==> config.mk <==
export PLATFORM = asap7
export DESIGN_NAME = uart_tx_mmio
export DESIGN_NICKNAME = d
export VERILOG_FILES = /design/src/rtl/uart_pkg.sv /design/src/rtl/sync_fifo.sv /design/src/rtl/uart_tx_mmio.sv
export SDC_FILE = /design/constraint.sdc
export NUM_CORES = 1
export LEC_CHECK = 0
export ABC_AREA = 1
export BUFFER_PORTS_ARGS = -buffer_cell BUFx2_ASAP7_75t_R
export CAP_MARGIN = 20
export CORE_ASPECT_RATIO = 1.1
export CORE_MARGIN = 1
export CORE_UTILIZATION = 60
export CORNER = WC
export CTS_BUF_LIST = BUFx16f_ASAP7_75t_R
export DETAILED_ROUTE_END_ITERATION = 16
export GPL_ROUTABILITY_DRIVEN = 0
export PLACE_DENSITY = 0.92
export SLEW_MARGIN = 20
export SYNTH_ARGS = -nofsm -noshare
export SYNTH_HDL_FRONTEND = slang
export SYNTH_SLANG_ARGS = --single-unit
==> constraint.sdc <==
# times in ps, capacitances in fF
create_clock -name clk -period 1479 [get_ports clk]
set_input_delay 221.85 -clock clk [delete_from_list [all_inputs] [get_ports clk]]
set_output_delay 221.85 -clock clk [all_outputs]
set_load 2 [all_outputs]
==> src/rtl/uart_pkg.sv <==
// Shared constants for the memory-mapped UART transmitter: register offsets,
// STATUS bit positions and the shift-engine state encoding.
package uart_pkg;

    localparam logic [1:0] UART_REG_TXDATA  = 2'd0;
    localparam logic [1:0] UART_REG_STATUS  = 2'd1;
    localparam logic [1:0] UART_REG_DIVISOR = 2'd2;

    localparam int UART_STAT_FULL    = 0;
    localparam int UART_STAT_IDLE    = 1;
    localparam int UART_STAT_OVF     = 2;
    localparam int UART_STAT_CNT_LSB = 8;
    localparam int UART_STAT_CNT_W   = 5;

    typedef enum logic [1:0] {
        UART_ST_IDLE  = 2'd0,
        UART_ST_START = 2'd1,
        UART_ST_DATA  = 2'd2,
        UART_ST_STOP  = 2'd3
    } uart_state_t;

    // A programmed divisor of zero behaves as one clock per bit.
    function automatic logic [15:0] uart_eff_div(input logic [15:0] div);
        return (div == 16'd0) ? 16'd1 : div;
    endfunction

endpackage

==> src/rtl/sync_fifo.sv <==
// Synchronous FIFO with show-ahead output. A push while full is accepted only
// when a pop happens in the same cycle, leaving the count unchanged.
module sync_fifo #(
    parameter int WIDTH      = 8,
    parameter int DEPTH_LOG2 = 4
) (
    input  logic                  clk,
    input  logic                  rst_n,
    input  logic                  push,
    input  logic                  pop,
    input  logic [WIDTH-1:0]      din,
    output logic [WIDTH-1:0]      dout,
    output logic                  full,
    output logic                  empty,
    output logic [DEPTH_LOG2:0]   count
);
    localparam int DEPTH = 1 << DEPTH_LOG2;
    localparam logic [DEPTH_LOG2:0] FULL_CNT = {1'b1, {DEPTH_LOG2{1'b0}}};

    logic [WIDTH-1:0]      mem [DEPTH];
    logic [DEPTH_LOG2-1:0] rd_ptr;
    logic [DEPTH_LOG2-1:0] wr_ptr;
    logic                  do_push;
    logic                  do_pop;

    assign empty   = (count == '0);
    assign full    = (count == FULL_CNT);
    assign do_pop  = pop & ~empty;
    assign do_push = push & (~full | do_pop);
    assign dout    = mem[rd_ptr];

    always_ff @(posedge clk) begin
        if (do_push) mem[wr_ptr] <= din;
    end

    always_ff @(posedge clk or negedge rst_n) begin
        if (!rst_n) begin
            rd_ptr <= '0;
            wr_ptr <= '0;
            count  <= '0;
        end else begin
            if (do_push) wr_ptr <= wr_ptr + 1'b1;
            if (do_pop)  rd_ptr <= rd_ptr + 1'b1;
            case ({do_push, do_pop})
                2'b10:   count <= count + 1'b1;
                2'b01:   count <= count - 1'b1;
                default: count <= count;
            endcase
        end
    end

endmodule

==> src/rtl/uart_tx_mmio.sv <==
// Memory-mapped 8N1 UART transmitter: register decode, divisor, read mux and
// shift engine. Define UART_TX_FIFO_EN for a 2^FIFO_DEPTH_LOG2 FIFO, else a 1-byte holding register.
module uart_tx_mmio
    import uart_pkg::*;
#(
    parameter logic [15:0] DIV_RESET       = 16'd434,
    parameter int          FIFO_DEPTH_LOG2 = 4
) (
    input  logic        clk,
    input  logic        rst_n,
    input  logic        sel,
    input  logic        en,
    input  logic [1:0]  addr,
    input  logic [3:0]  we,
    input  logic [31:0] d,
    output logic [31:0] q,
    output logic        tx
);
    logic        access;
    logic        wr;
    logic        rd;
    logic        push;
    logic        pop;
    logic        fifo_full;
    logic        fifo_empty;
    logic [7:0]  fifo_dout;
    logic [UART_STAT_CNT_W-1:0] cnt_stat;

    logic [15:0] div;
    logic        ovf;
    logic [31:0] status;
    logic [31:0] rdata;

    uart_state_t state;
    logic [15:0] baud_cnt;
    logic [2:0]  bit_cnt;
    logic [7:0]  shreg;
    logic        bit_end;
    logic [15:0] period;

    logic        unused;
    assign unused = ^{d[31:16], we[3:2]};

    assign access = sel & en;
    assign wr     = access & (|we);
    assign rd     = access & ~(|we);
    assign push   = wr & (addr == UART_REG_TXDATA) & we[0];

`ifdef UART_TX_FIFO_EN
    logic [FIFO_DEPTH_LOG2:0] fifo_count;

    sync_fifo #(
        .WIDTH      (8),
        .DEPTH_LOG2 (FIFO_DEPTH_LOG2)
    ) u_fifo (
        .clk   (clk),
        .rst_n (rst_n),
        .push  (push),
        .pop   (pop),
        .din   (d[7:0]),
        .dout  (fifo_dout),
        .full  (fifo_full),
        .empty (fifo_empty),
        .count (fifo_count)
    );

    assign cnt_stat = UART_STAT_CNT_W'(fifo_count);
`else
    logic       hold_vld;
    logic [7:0] hold_data;

    assign fifo_full  = hold_vld;
    assign fifo_empty = ~hold_vld;
    assign fifo_dout  = hold_data;
    assign cnt_stat   = UART_STAT_CNT_W'(hold_vld);

    always_ff @(posedge clk or negedge rst_n) begin
        if (!rst_n) begin
            hold_vld  <= 1'b0;
            hold_data <= 8'h00;
        end else if (push && (!hold_vld || pop)) begin
            hold_vld  <= 1'b1;
            hold_data <= d[7:0];
        end else if (pop) begin
            hold_vld  <= 1'b0;
        end
    end
`endif

    // Register file: divisor lanes, sticky overflow, registered read data.
    always_comb begin
        status                                           = '0;
        status[UART_STAT_FULL]                           = fifo_full;
        status[UART_STAT_IDLE]                           = fifo_empty && (state == UART_ST_IDLE);
        status[UART_STAT_OVF]                            = ovf;
        status[UART_STAT_CNT_LSB +: UART_STAT_CNT_W]     = cnt_stat;
    end

    always_comb begin
        rdata = '0;
        case (addr)
            UART_REG_STATUS:  rdata = status;
            UART_REG_DIVISOR: rdata = {16'h0000, div};
            default:          rdata = '0;
        endcase
    end

    always_ff @(posedge clk or negedge rst_n) begin
        if (!rst_n) begin
            div <= DIV_RESET;
            ovf <= 1'b0;
            q   <= '0;
        end else begin
            if (wr && addr == UART_REG_DIVISOR) begin
                if (we[0]) div[7:0]  <= d[7:0];
                if (we[1]) div[15:8] <= d[15:8];
            end
            if (push && fifo_full && !pop)
                ovf <= 1'b1;
            else if (wr && addr == UART_REG_STATUS && we[0] && d[UART_STAT_OVF])
                ovf <= 1'b0;
            if (rd) q <= rdata;
        end
    end

    // The stop bit's last cycle may pop directly so frames run back to back.
    assign bit_end = (baud_cnt == 16'd0);
    assign period  = uart_eff_div(div) - 16'd1;
    assign pop     = ~fifo_empty &
                     ((state == UART_ST_IDLE) || (state == UART_ST_STOP && bit_end));

    always_ff @(posedge clk or negedge rst_n) begin
        if (!rst_n) begin
            state    <= UART_ST_IDLE;
            tx       <= 1'b1;
            baud_cnt <= 16'd0;
            bit_cnt  <= 3'd0;
            shreg    <= 8'h00;
        end else begin
            case (state)
                UART_ST_IDLE: begin
                    if (pop) begin
                        shreg    <= fifo_dout;
                        bit_cnt  <= 3'd0;
                        baud_cnt <= period;
                        tx       <= 1'b0;
                        state    <= UART_ST_START;
                    end
                end
                UART_ST_START: begin
                    if (bit_end) begin
                        tx       <= shreg[0];
                        baud_cnt <= period;
                        state    <= UART_ST_DATA;
                    end else begin
                        baud_cnt <= baud_cnt - 16'd1;
                    end
                end
                UART_ST_DATA: begin
                    if (bit_end) begin
                        baud_cnt <= period;
                        if (bit_cnt == 3'd7) begin
                            tx    <= 1'b1;
                            state <= UART_ST_STOP;
                        end else begin
                            shreg   <= {1'b0, shreg[7:1]};
                            tx      <= shreg[1];
                            bit_cnt <= bit_cnt + 3'd1;
                        end
                    end else begin
                        baud_cnt <= baud_cnt - 16'd1;
                    end
                end
                UART_ST_STOP: begin
                    if (bit_end) begin
                        if (pop) begin
                            shreg    <= fifo_dout;
                            bit_cnt  <= 3'd0;
                            baud_cnt <= period;
                            tx       <= 1'b0;
                            state    <= UART_ST_START;
                        end else begin
                            state <= UART_ST_IDLE;
                        end
                    end else begin
                        baud_cnt <= baud_cnt - 16'd1;
                    end
                end
                default: state <= UART_ST_IDLE;
            endcase
        end
    end

endmodule
==> results_dict.tcl, run 1 <==
set metrics [dict create \
    run_status "completed" \
    syn_area_per_cell_um2 0.1339 \
    drive_gt1_share_pct 21.45 \
    dpl-instance-area_um2 72.67 \
    relSlewSlack_pct 25.32 \
    dp_slack_ps 756.1 \
    setup_viol 0 \
    grt_use_m2_pct 22.24 \
    hold-path-endpoint "q[11]" \
    p_int_mw 0.1403 \
    holdPathStages 1 \
    cts_sinks 72 \
    p_comb_share_pct 41.1 \
    pin_count 75 \
    tightest_slew_ps 239.0 \
    clk_pin_slew_ps 16 \
    postCtsHoldBufs 0 \
    p_leak_nw 717.5 \
    cts_setup_buffers 0 \
    synth_cell_type_count 33 \
    synth_comb_area_leader "compound AO/OA/AOI/OAI gates" \
    p_seq_share_pct 34.9 \
    min_from "q[11]" \
    rrSetupSlack_ps 756 \
    fin_crit_ps 723.0 \
    grt_pass1_wl_mm 2.163 \
    synth_adder_area_share_pct 0 \
    use_m3_pct 23.05 \
    rr_worst_depth 9 \
    synth_top_area_share_pct 41.33 \
    cp-end-kind "flip-flop" \
    synth_compound_area_share_pct 25.06 \
    p_sw_share_pct 38.69 \
    path_class "reg2reg" \
    r2r-end "bit_cnt[0]" \
    overflow 0 \
    ant_nets 0 \
    worstPathMaxFanout 16 \
    clockBufferDepth 2 \
    drc_errors 0 \
    yosysSeqAreaShare_pct 41.33 \
    grt_pass1_vias 4539 \
    ir_worst_vdd_mv 1.331 \
    worstPathArrival_ps 755 \
    row_count 40 \
    dp.cells 670 \
    totalWireLength_mm 1.286 \
    fill_cells 481 \
    m4_usage_pct 3.344 \
    max_clock_freq_ghz 1.383 \
    tns_ps 0 \
    fin_nets 643 \
    drtPass1Iterations 4 \
    power_density_nw_per_um2 3020 \
    synth_area_leaders "DFFASRHQNx1 (41%), NAND2x1 (8.5%), OAI21x1 (7.2%)" \
    power_frac_clock_pct 24.0 \
    synthArstFlopShare_pct 100.0 \
    coreArea_um2 107.3 \
    startpoint_type "flip-flop" \
    synth_ff_type "DFFASRHQNx1" \
    vias 4674 \
    synth-simple-area-share_pct 22.32 \
    timing_hold_violations_final 0 \
    finalCritPeriodShare_pct 48.88 \
    hold_class "reg2reg" \
    power_switching_mw 0.08896 \
    vias_per_cell 6.813 \
    timing.rr.start "state[0]" \
    syn-instance-count 493 \
    finClkSkew_ps 6.331 \
    rsz0062_at_grt "no" \
    cts_max_level 3 \
    antenna_cells 0 \
    hpwl_um 933.8 \
    top_usage_layer "M3" \
    routedWlPerCell_um 1.875 \
    cts_tree "built" \
    synth_top_cell_by_area "DFFASRHQNx1" \
    grtUsageTotal_pct 10.62 \
    die-width_um 12.00 \
    die-area_um2 156.1 \
    synth_xor_area_share_pct 3.157 \
    initialDrtViolationCount 107 \
    worstPathRequired_ps 1511 \
    design_area_um2 76.14 \
    start_util_pct 61.54 \
    clock_latency_ps 67 \
    syn_to_final_growth_pct 15.30 \
    netlist_area_um2 66.03 \
    slew_violations 0 \
    fin_ws_ps 756.0 \
    stdcell_count 686 \
    die_h_um 13.00 \
    ys_warn_count 1 \
    cts_made_buffers 9 \
    grt_max_degree 43 \
    cts_resized 0 \
    max_cap_viol_count 0 \
    port_buffers 42 \
    yosys_register_bits 72 \
    root_buffer "BUFx16f" \
]
-- final cells by class --
| cell class | instances | area (µm²) | area share, % |
|---|---|---|---|
| clock buffer | 9 | 2.887 | 3.792 |
| tie | 88 | 3.849 | 5.056 |
| multi-input combinational | 328 | 33.37 | 43.83 |
| timing repair buffer | 43 | 3.149 | 4.136 |
| sequential | 72 | 27.29 | 35.85 |
| clock inverter | 7 | 0.5832 | 0.7660 |
| inverter | 59 | 2.668 | 3.504 |
| tap | 80 | 2.333 | 3.064 |
-- power groups by stage --
stage          logic (mW)  clock network [mW]  registers [mW]
2_1_floorplan      0.0858                   0          0.0766
3_3_place_gp       0.0908                   0          0.0800
3_5_place_dp       0.0931                   0          0.0804
4_1_cts            0.0941              0.0552          0.0800
5_1_grt            0.0993              0.0570          0.0812
6_report           0.0945              0.0552          0.0802
-- Yosys cell counts, types with 2 or more instances --
| library cell | instances |
|---|---|
| AND3x1 | 11 |
| NOR2x2 | 3 |
| AO32x1 | 2 |
| NOR2x1 | 45 |
| NOR3x1 | 3 |
| NAND2x2 | 4 |
| OAI21x1 | 41 |
| NAND3x1 | 3 |
| AOI22x1 | 2 |
| AO21x1 | 46 |
| INVx1 | 57 |
| AO22x1 | 2 |
| DFFASRHQNx1 | 72 |
| BUFx2 | 29 |
| XOR2x2 | 9 |
| XNOR2x2 | 4 |
| AOI21x1 | 23 |
| AND2x2 | 10 |
| OR3x1 | 12 |
| NAND2x1 | 64 |
| INVx4 | 2 |
| OA21x2 | 38 |
-- routing by layer --
| metal | routed length, µm | vias to the layer above |
|---|---|---|
| M6 | 0 | 0 |
| M3 | 684 | 379 |
| M5 | 37 | 0 |
| M7 | 0 | - |
| M4 | 161 | 42 |
| M2 | 402 | 2531 |
| M1 | - | 1722 |
-- metrics by stage --
stage	utilization (%)	total power, mW	hold slack [ps]
after floorplan	-	0.1624	79.09
after global placement	67.72	0.1708	82.46
after detailed placement	67.72	0.1735	83.13
after CTS	70.95	0.2294	83.31
after global routing	70.95	0.2376	86.14
final	70.95	0.2299	83.61
-- cells by family after synthesis --
logic type             count (synthesis)
flip-flops                            72
XOR/XNOR                              13
AND/OR/NAND/NOR                      158
buffers and inverters                 91
AO/OA/AOI/OAI                        157
other                                  2
-- critical path, cell delays in order, from the launching register on --
cell         delay, ps
DFFASRHQNx1        135
NOR2x1              91
NOR2x1             113
NOR2x2              87
NAND2x2             91
INVx4               40
NOR2x2              30
INVx4               35
NAND2x2             25
OA21x2              34
-- worst max path at each step --
stage,endpoint,from,slack [ps],cells after the start
finish,bit_cnt[0],state[0],756,9
global route,bit_cnt[0],state[0],736,9
CTS,bit_cnt[1],state[0],765,9
detailed placement,q[5],we[0],756,6
global placement,bit_cnt[1],state[0],774,9
floorplan,bit_cnt[0],baud_cnt[5],890,13
-- cells in the final DEF, fill, tap and decap left out, drive strengths merged, types with 16 or more instances in the layout --
master and count:
DFFASRHQN 72, TIEHI 72, NAND2 68, INV 66, BUF 52, NOR2 48
AO21 47, OAI21 41, OA21 38, AOI21 23, TIELO 16
-- state kept, by name, summed over array words and instances (netlist names), 2 cells and up --
signal,flops
bit_cnt,3
fifo_dout,8
baud_cnt,16
shreg,8
div,16
q,16
state,2
No activity file was read; power rests on OpenSTA's default activity.
==> inputs of run 2 (changes only) <==
- ABC_AREA: 1 -> 0
- CORE_UTILIZATION: 60 -> 53
- PLACE_DENSITY: 0.92 -> 0.87
- clock period: 1479 -> 624 ps (I/O delays scaled with it)
==> run 2 against run 1 <==
Register-to-register slack got worse by 690 ps; clock skew fell by 1.0 ps; largest cell class unchanged; global-route usage fell by 1.3 points; wire length did not move; synthesized area fell by 1.5%; sequential share of layout area rose by 0.59 points; non-clock buffer count rose by 7; combinational power rose by 2%.
==> results_dict.tcl, run 2 <==
set metrics [dict create \
    netlist_area_um2 65.07 \
    critPathBufInv 0 \
    p_leak_nw 759.0 \
    timing_hold_violations_final 0 \
    port_buffers 42 \
    cts_setup_buffers 0 \
    cts_max_level 3 \
    rr_worst_depth 6 \
    holdPathStages 2 \
    tightest_slew_ps 226.8 \
    coreArea_um2 119.4 \
    rrSetupSlack_ps 65 \
    synth_ff_type "DFFASRHQNx1" \
    drc_errors 0 \
    row_count 42 \
    ir_worst_vdd_mv 2.202 \
    r2r-end "baud_cnt[5]" \
    fin_util_pct 62.74 \
    syn_area_per_cell_um2 0.1418 \
    finalCritPeriodShare_pct 89.64 \
    worstPathMaxFanout 16 \
    routedWlPerCell_um 1.957 \
    timing.rr.start "baud_cnt[1]" \
    yosysSeqAreaShare_pct 41.94 \
    relSlewSlack_pct 29.12 \
    slew_violations 0 \
    antenna_cells 0 \
    drive_gt1_share_pct 26.70 \
    vias 4705 \
    ant_nets 0 \
    synth_top_area_share_pct 41.94 \
    grt_pass1_wl_mm 2.093 \
    worstPathArrival_ps 591 \
    hold_class "in2reg" \
    fin_crit_ps 559.3 \
    tns_ps 0 \
    path_class "reg2reg" \
    mostFrequentLayoutCells "DFFASRHQNx1 (72), TIEHIx1 (72), INVx1 (55)" \
    ys_top_cells_by_count "DFFASRHQNx1 (72), INVx1 (53), AO21x1 (50)" \
    run_status "completed" \
    die-area_um2 171.1 \
    totalWireLength_mm 1.286 \
    startpoint "baud_cnt[1]" \
    max_clock_freq_ghz 1.788 \
    cts_sinks 72 \
    synth_cell_type_count 42 \
    fin_nets 610 \
    hpwl_um 949.9 \
    postCtsHoldBufs 0 \
    worst_path_max_delay_cell "AND5x2" \
    yosys_register_bits 72 \
    synth_top_cell_by_area "DFFASRHQNx1" \
    clk_pin_slew_ps 16 \
    power_density_nw_per_um2 5015 \
    initialDrtViolationCount 161 \
    syn_to_final_growth_pct 15.12 \
    cts_tree "built" \
    cts_made_buffers 9 \
    min_from "addr[0]" \
    worstPathRequired_ps 655 \
    pin_count 75 \
    clock_latency_ps 65 \
    cp-end-kind "flip-flop" \
    syn-instance-count 459 \
    clockBufferDepth 2 \
    vias_per_cell 7.161 \
    start_util_pct 54.49 \
    hold-path-endpoint "fifo_full" \
    grt_max_degree 43 \
    synth_area_leaders "DFFASRHQNx1 (42%), AO21x1 (6.7%), NOR2x1 (4.0%)" \
    die-width_um 12.56 \
    die_h_um 13.62 \
    synthArstFlopShare_pct 100.0 \
    max_cap_viol_count 0 \
    critical-path-max-stage-delay_ps 106 \
    power_mw 0.3756 \
    cts_resized 0 \
    ys_warn_count 1 \
    rsz0062_at_grt "no" \
    setup_viol 0 \
    path_cells "AND5x2 -> AND5x2 -> NOR2x1 -> NOR2x1 -> AO32x1 -> AO21x1" \
    root_buffer "BUFx16f" \
    startpoint_type "flip-flop" \
    finClkSkew_ps 5.312 \
    drtPass1Iterations 4 \
    post-synth-top-count-cell "DFFASRHQNx1" \
    grtUsageTotal_pct 9.306 \
    overflow 0 \
    grt_pass1_vias 4394 \
    path_delay_family "simple AND/OR/NAND/NOR gates" \
    reg_top3 "baud_cnt x16, div x16, q x16" \
]
-- run 2: cell count changes after synthesis, moves of 8 or more --
cell	delta
NAND2x1	-48
OA21x2	-25
OAI21x1	-20
OA211x2	+17
NOR2x1	-15
AOI21x1	-13
AND4x1	+11
OR3x1	+11
XNOR2x2	+8
-- run 2: kinds of logic (layout without fill, tap and decap cells) --
family / Yosys count / in the layout / share of synthesized area (%)
XOR/XNOR: 20 / 20 / 4.929
AO/OA/AOI/OAI: 138 / 138 / 22.99
AND/OR/NAND/NOR: 136 / 136 / 21.22
other: 2 / 88 / 0.1344
flip-flops: 72 / 72 / 41.94
buffers and inverters: 91 / 119 / 8.783
-- run 2: where the power goes --
part / leakage [nW] / internal [mW] / switching [mW]
Combinational: 504 / 0.0490 / 0.0468
Clock: 70.4 / 0.0804 / 0.0469
Sequential: 185 / 0.126 / 0.0259
-- run 2: per-layer routing --
layer,wire (µm),vias to the layer above,share of wire (%),GRT usage [%]
M7,0,-,0,0
M6,0,0,0,0
M4,141,52,11,2.257
M5,47,0,3.7,3.410
M1,-,1723,-,-
M3,690,369,54,20.23
M2,407,2561,32,19.36
-- run 2: worst max-delay path by stage --
stage          cells past startpoint      endpoint  slack [ps]
2_1_floorplan                      7  baud_cnt[12]         140
3_3_place_gp                       6   baud_cnt[1]          89
3_5_place_dp                       6   baud_cnt[5]          81
4_1_cts                            6   baud_cnt[5]          74
5_1_grt                            6   baud_cnt[5]          48
6_report                           6   baud_cnt[5]          65
-- run 2: final cells by class --
type                    count  area, µm²
fillers                   528      44.50
multi-input cells         294      31.97
flip-flops and latches     72      27.29
tie cells                  88      3.849
repair buffers             50      3.660
clock buffers               9      2.887
well taps                  84      2.449
inverters                  53      2.318
clock inverters             7     0.4811
-- run 2: through the flow --
stage          instance area (µm²)  hold slack (ps)  setup slack [ps]  instances
2_1_floorplan                68.83            50.76             140.4        545
3_3_place_gp                 71.54            81.61             88.56        641
3_5_place_dp                 71.54            82.50             80.93        641
4_1_cts                      74.91            50.77             73.72        657
5_1_grt                      74.91            50.24             47.79        657
6_report                     74.91            52.00             64.66        657
==> inputs of run 3 (changes only) <==
- REMOVE_ABC_BUFFERS: default -> 1
==> run 3 against run 2 <==
Die area unchanged; combinational power about the same; sequential power about the same; total power rose by 0.52%; final cell count shrank 0.15%; count of clock-buffer cells in the layout stayed put; clock skew is 0.17 ps higher; utilization rose by 0.38 points; wire length is 3.3% higher.
==> results_dict.tcl, run 3 (synthesized netlist as in run 2, its figures left out) <==
set metrics [dict create \
    run_status "completed" \
    drtPass1Iterations 4 \
    finClkSkew_ps 5.483 \
    critPathBufInv 0 \
    pin_count 75 \
    root_buffer "BUFx16f" \
    ir_worst_vdd_mv 2.635 \
    cp-end-kind "flip-flop" \
    die_h_um 13.62 \
    postCtsHoldBufs 0 \
    cts_max_level 3 \
    tightest_slew_ps 227.7 \
    max_cap_viol_count 0 \
    power_density_nw_per_um2 5011 \
    vias 4819 \
    cts_tree "built" \
    hpwl_um 974.8 \
    startpoint_type "flip-flop" \
    routedWlPerCell_um 2.026 \
    fill_cells 552 \
    die-area_um2 171.1 \
    worstPathMaxFanout 16 \
    fin_crit_ps 576.5 \
    setup_viol 0 \
    grt_pass1_vias 4339 \
    power_mw 0.3776 \
    worstPathArrival_ps 609 \
    rsz0062_at_grt "no" \
    path_class "reg2reg" \
    reg_top3 "baud_cnt x16, div x16, q x16" \
    clockBufferDepth 2 \
    start_util_pct 54.49 \
    slew_violations 0 \
    row_count 42 \
    timing_hold_violations_final 0 \
    dpl-instance-area_um2 71.40 \
    fin_nets 609 \
    max_clock_freq_ghz 1.735 \
    path_cells "AND5x2 -> AND5x2 -> NOR2x1 -> NOR2x1 -> AO32x1 -> AO21x1" \
    startpoint "baud_cnt[0]" \
    hold_class "in2async" \
    relSlewSlack_pct 28.83 \
    cts_setup_buffers 0 \
    worst_path_max_delay_cell "DFFASRHQNx1" \
    cts_sinks 72 \
    die-width_um 12.56 \
    antenna_cells 0 \
    totalWireLength_mm 1.329 \
    overflow 0 \
    finalCritPeriodShare_pct 92.39 \
    ant_nets 0 \
    tns_ps 0 \
    drive_gt1_share_pct 26.75 \
    fin_util_pct 63.11 \
    vias_per_cell 7.346 \
    mostFrequentLayoutCells "DFFASRHQNx1 (72), TIEHIx1 (72), INVx1 (54)" \
    critical-path-max-stage-delay_ps 121 \
    clock_latency_ps 67 \
    drc_errors 0 \
    port_buffers 42 \
    worstPathRequired_ps 657 \
    grt_pass1_wl_mm 2.139 \
    path_delay_family "simple AND/OR/NAND/NOR gates" \
    grtUsageTotal_pct 9.631 \
    clk_pin_slew_ps 16 \
    timing.rr.start "baud_cnt[0]" \
    grt_max_degree 53 \
    design_area_um2 75.36 \
    cts_resized 0 \
    syn_to_final_growth_pct 15.82 \
    coreArea_um2 119.4 \
    p_leak_nw 770.7 \
    initialDrtViolationCount 220 \
    cts_made_buffers 9 \
]
[run 3: routing by layer]
metal	wire, µm	up-vias	part of all wire, %	GRT usage (%)
M1	-	1721	-	-
M2	438	2642	33	20.56
M3	678	401	51	20.00
M4	164	53	12	3.557
M5	47	2	3.5	2.898
M6	0	0	0	0
M7	0	-	0	0
[run 3: worst reg2reg max path, delay by kind of cell (launching register included)]
family	cells	stage delay (ps)
AO/OA/AOI/OAI	2	82
flip-flops	1	121
AND/OR/NAND/NOR	4	339
[run 3: where the power goes]
part           total (mW)  internal [mW]  switching, mW  leakage [nW]
sequential          0.154          0.126         0.0278           185
clock               0.128         0.0804         0.0473          70.7
combinational      0.0961         0.0496         0.0460           515
total               0.378          0.256          0.121           771
[run 3: cell type report]
class	count	area (µm²)	area share [%]
sequential	72	27.29	36.22
multi-input combinational	294	31.97	42.43
clock inverter	7	0.4957	0.6578
clock buffer	9	2.887	3.831
tap	84	2.449	3.250
inverter	53	2.318	3.076
timing repair buffer	49	4.097	5.436
tie	88	3.849	5.107
[run 3: per-stage QoR]
step / hold slack [ps] / cells / setup WS, ps
CTS: 49.92 / 654 / 56.47
finish: 25.40 / 656 / 47.50
detailed placement: 82.41 / 638 / 64.36
global placement: 82.11 / 638 / 72.39
global route: 25.53 / 656 / 38.91
floorplan: 50.76 / 507 / 126.4
[run 3: worst paths after layout]
path | end | slack, ps | cells after the start
setup / recovery | baud_cnt[5] | 47 | 6
hold reg to reg | q[5] | 83 | 1
max in group asynchronous | tx | 402 | 4
hold / removal | baud_cnt[8] | 25 | 1
setup reg to reg | baud_cnt[5] | 47 | 6
min in group clk | fifo_full | 52 | 2
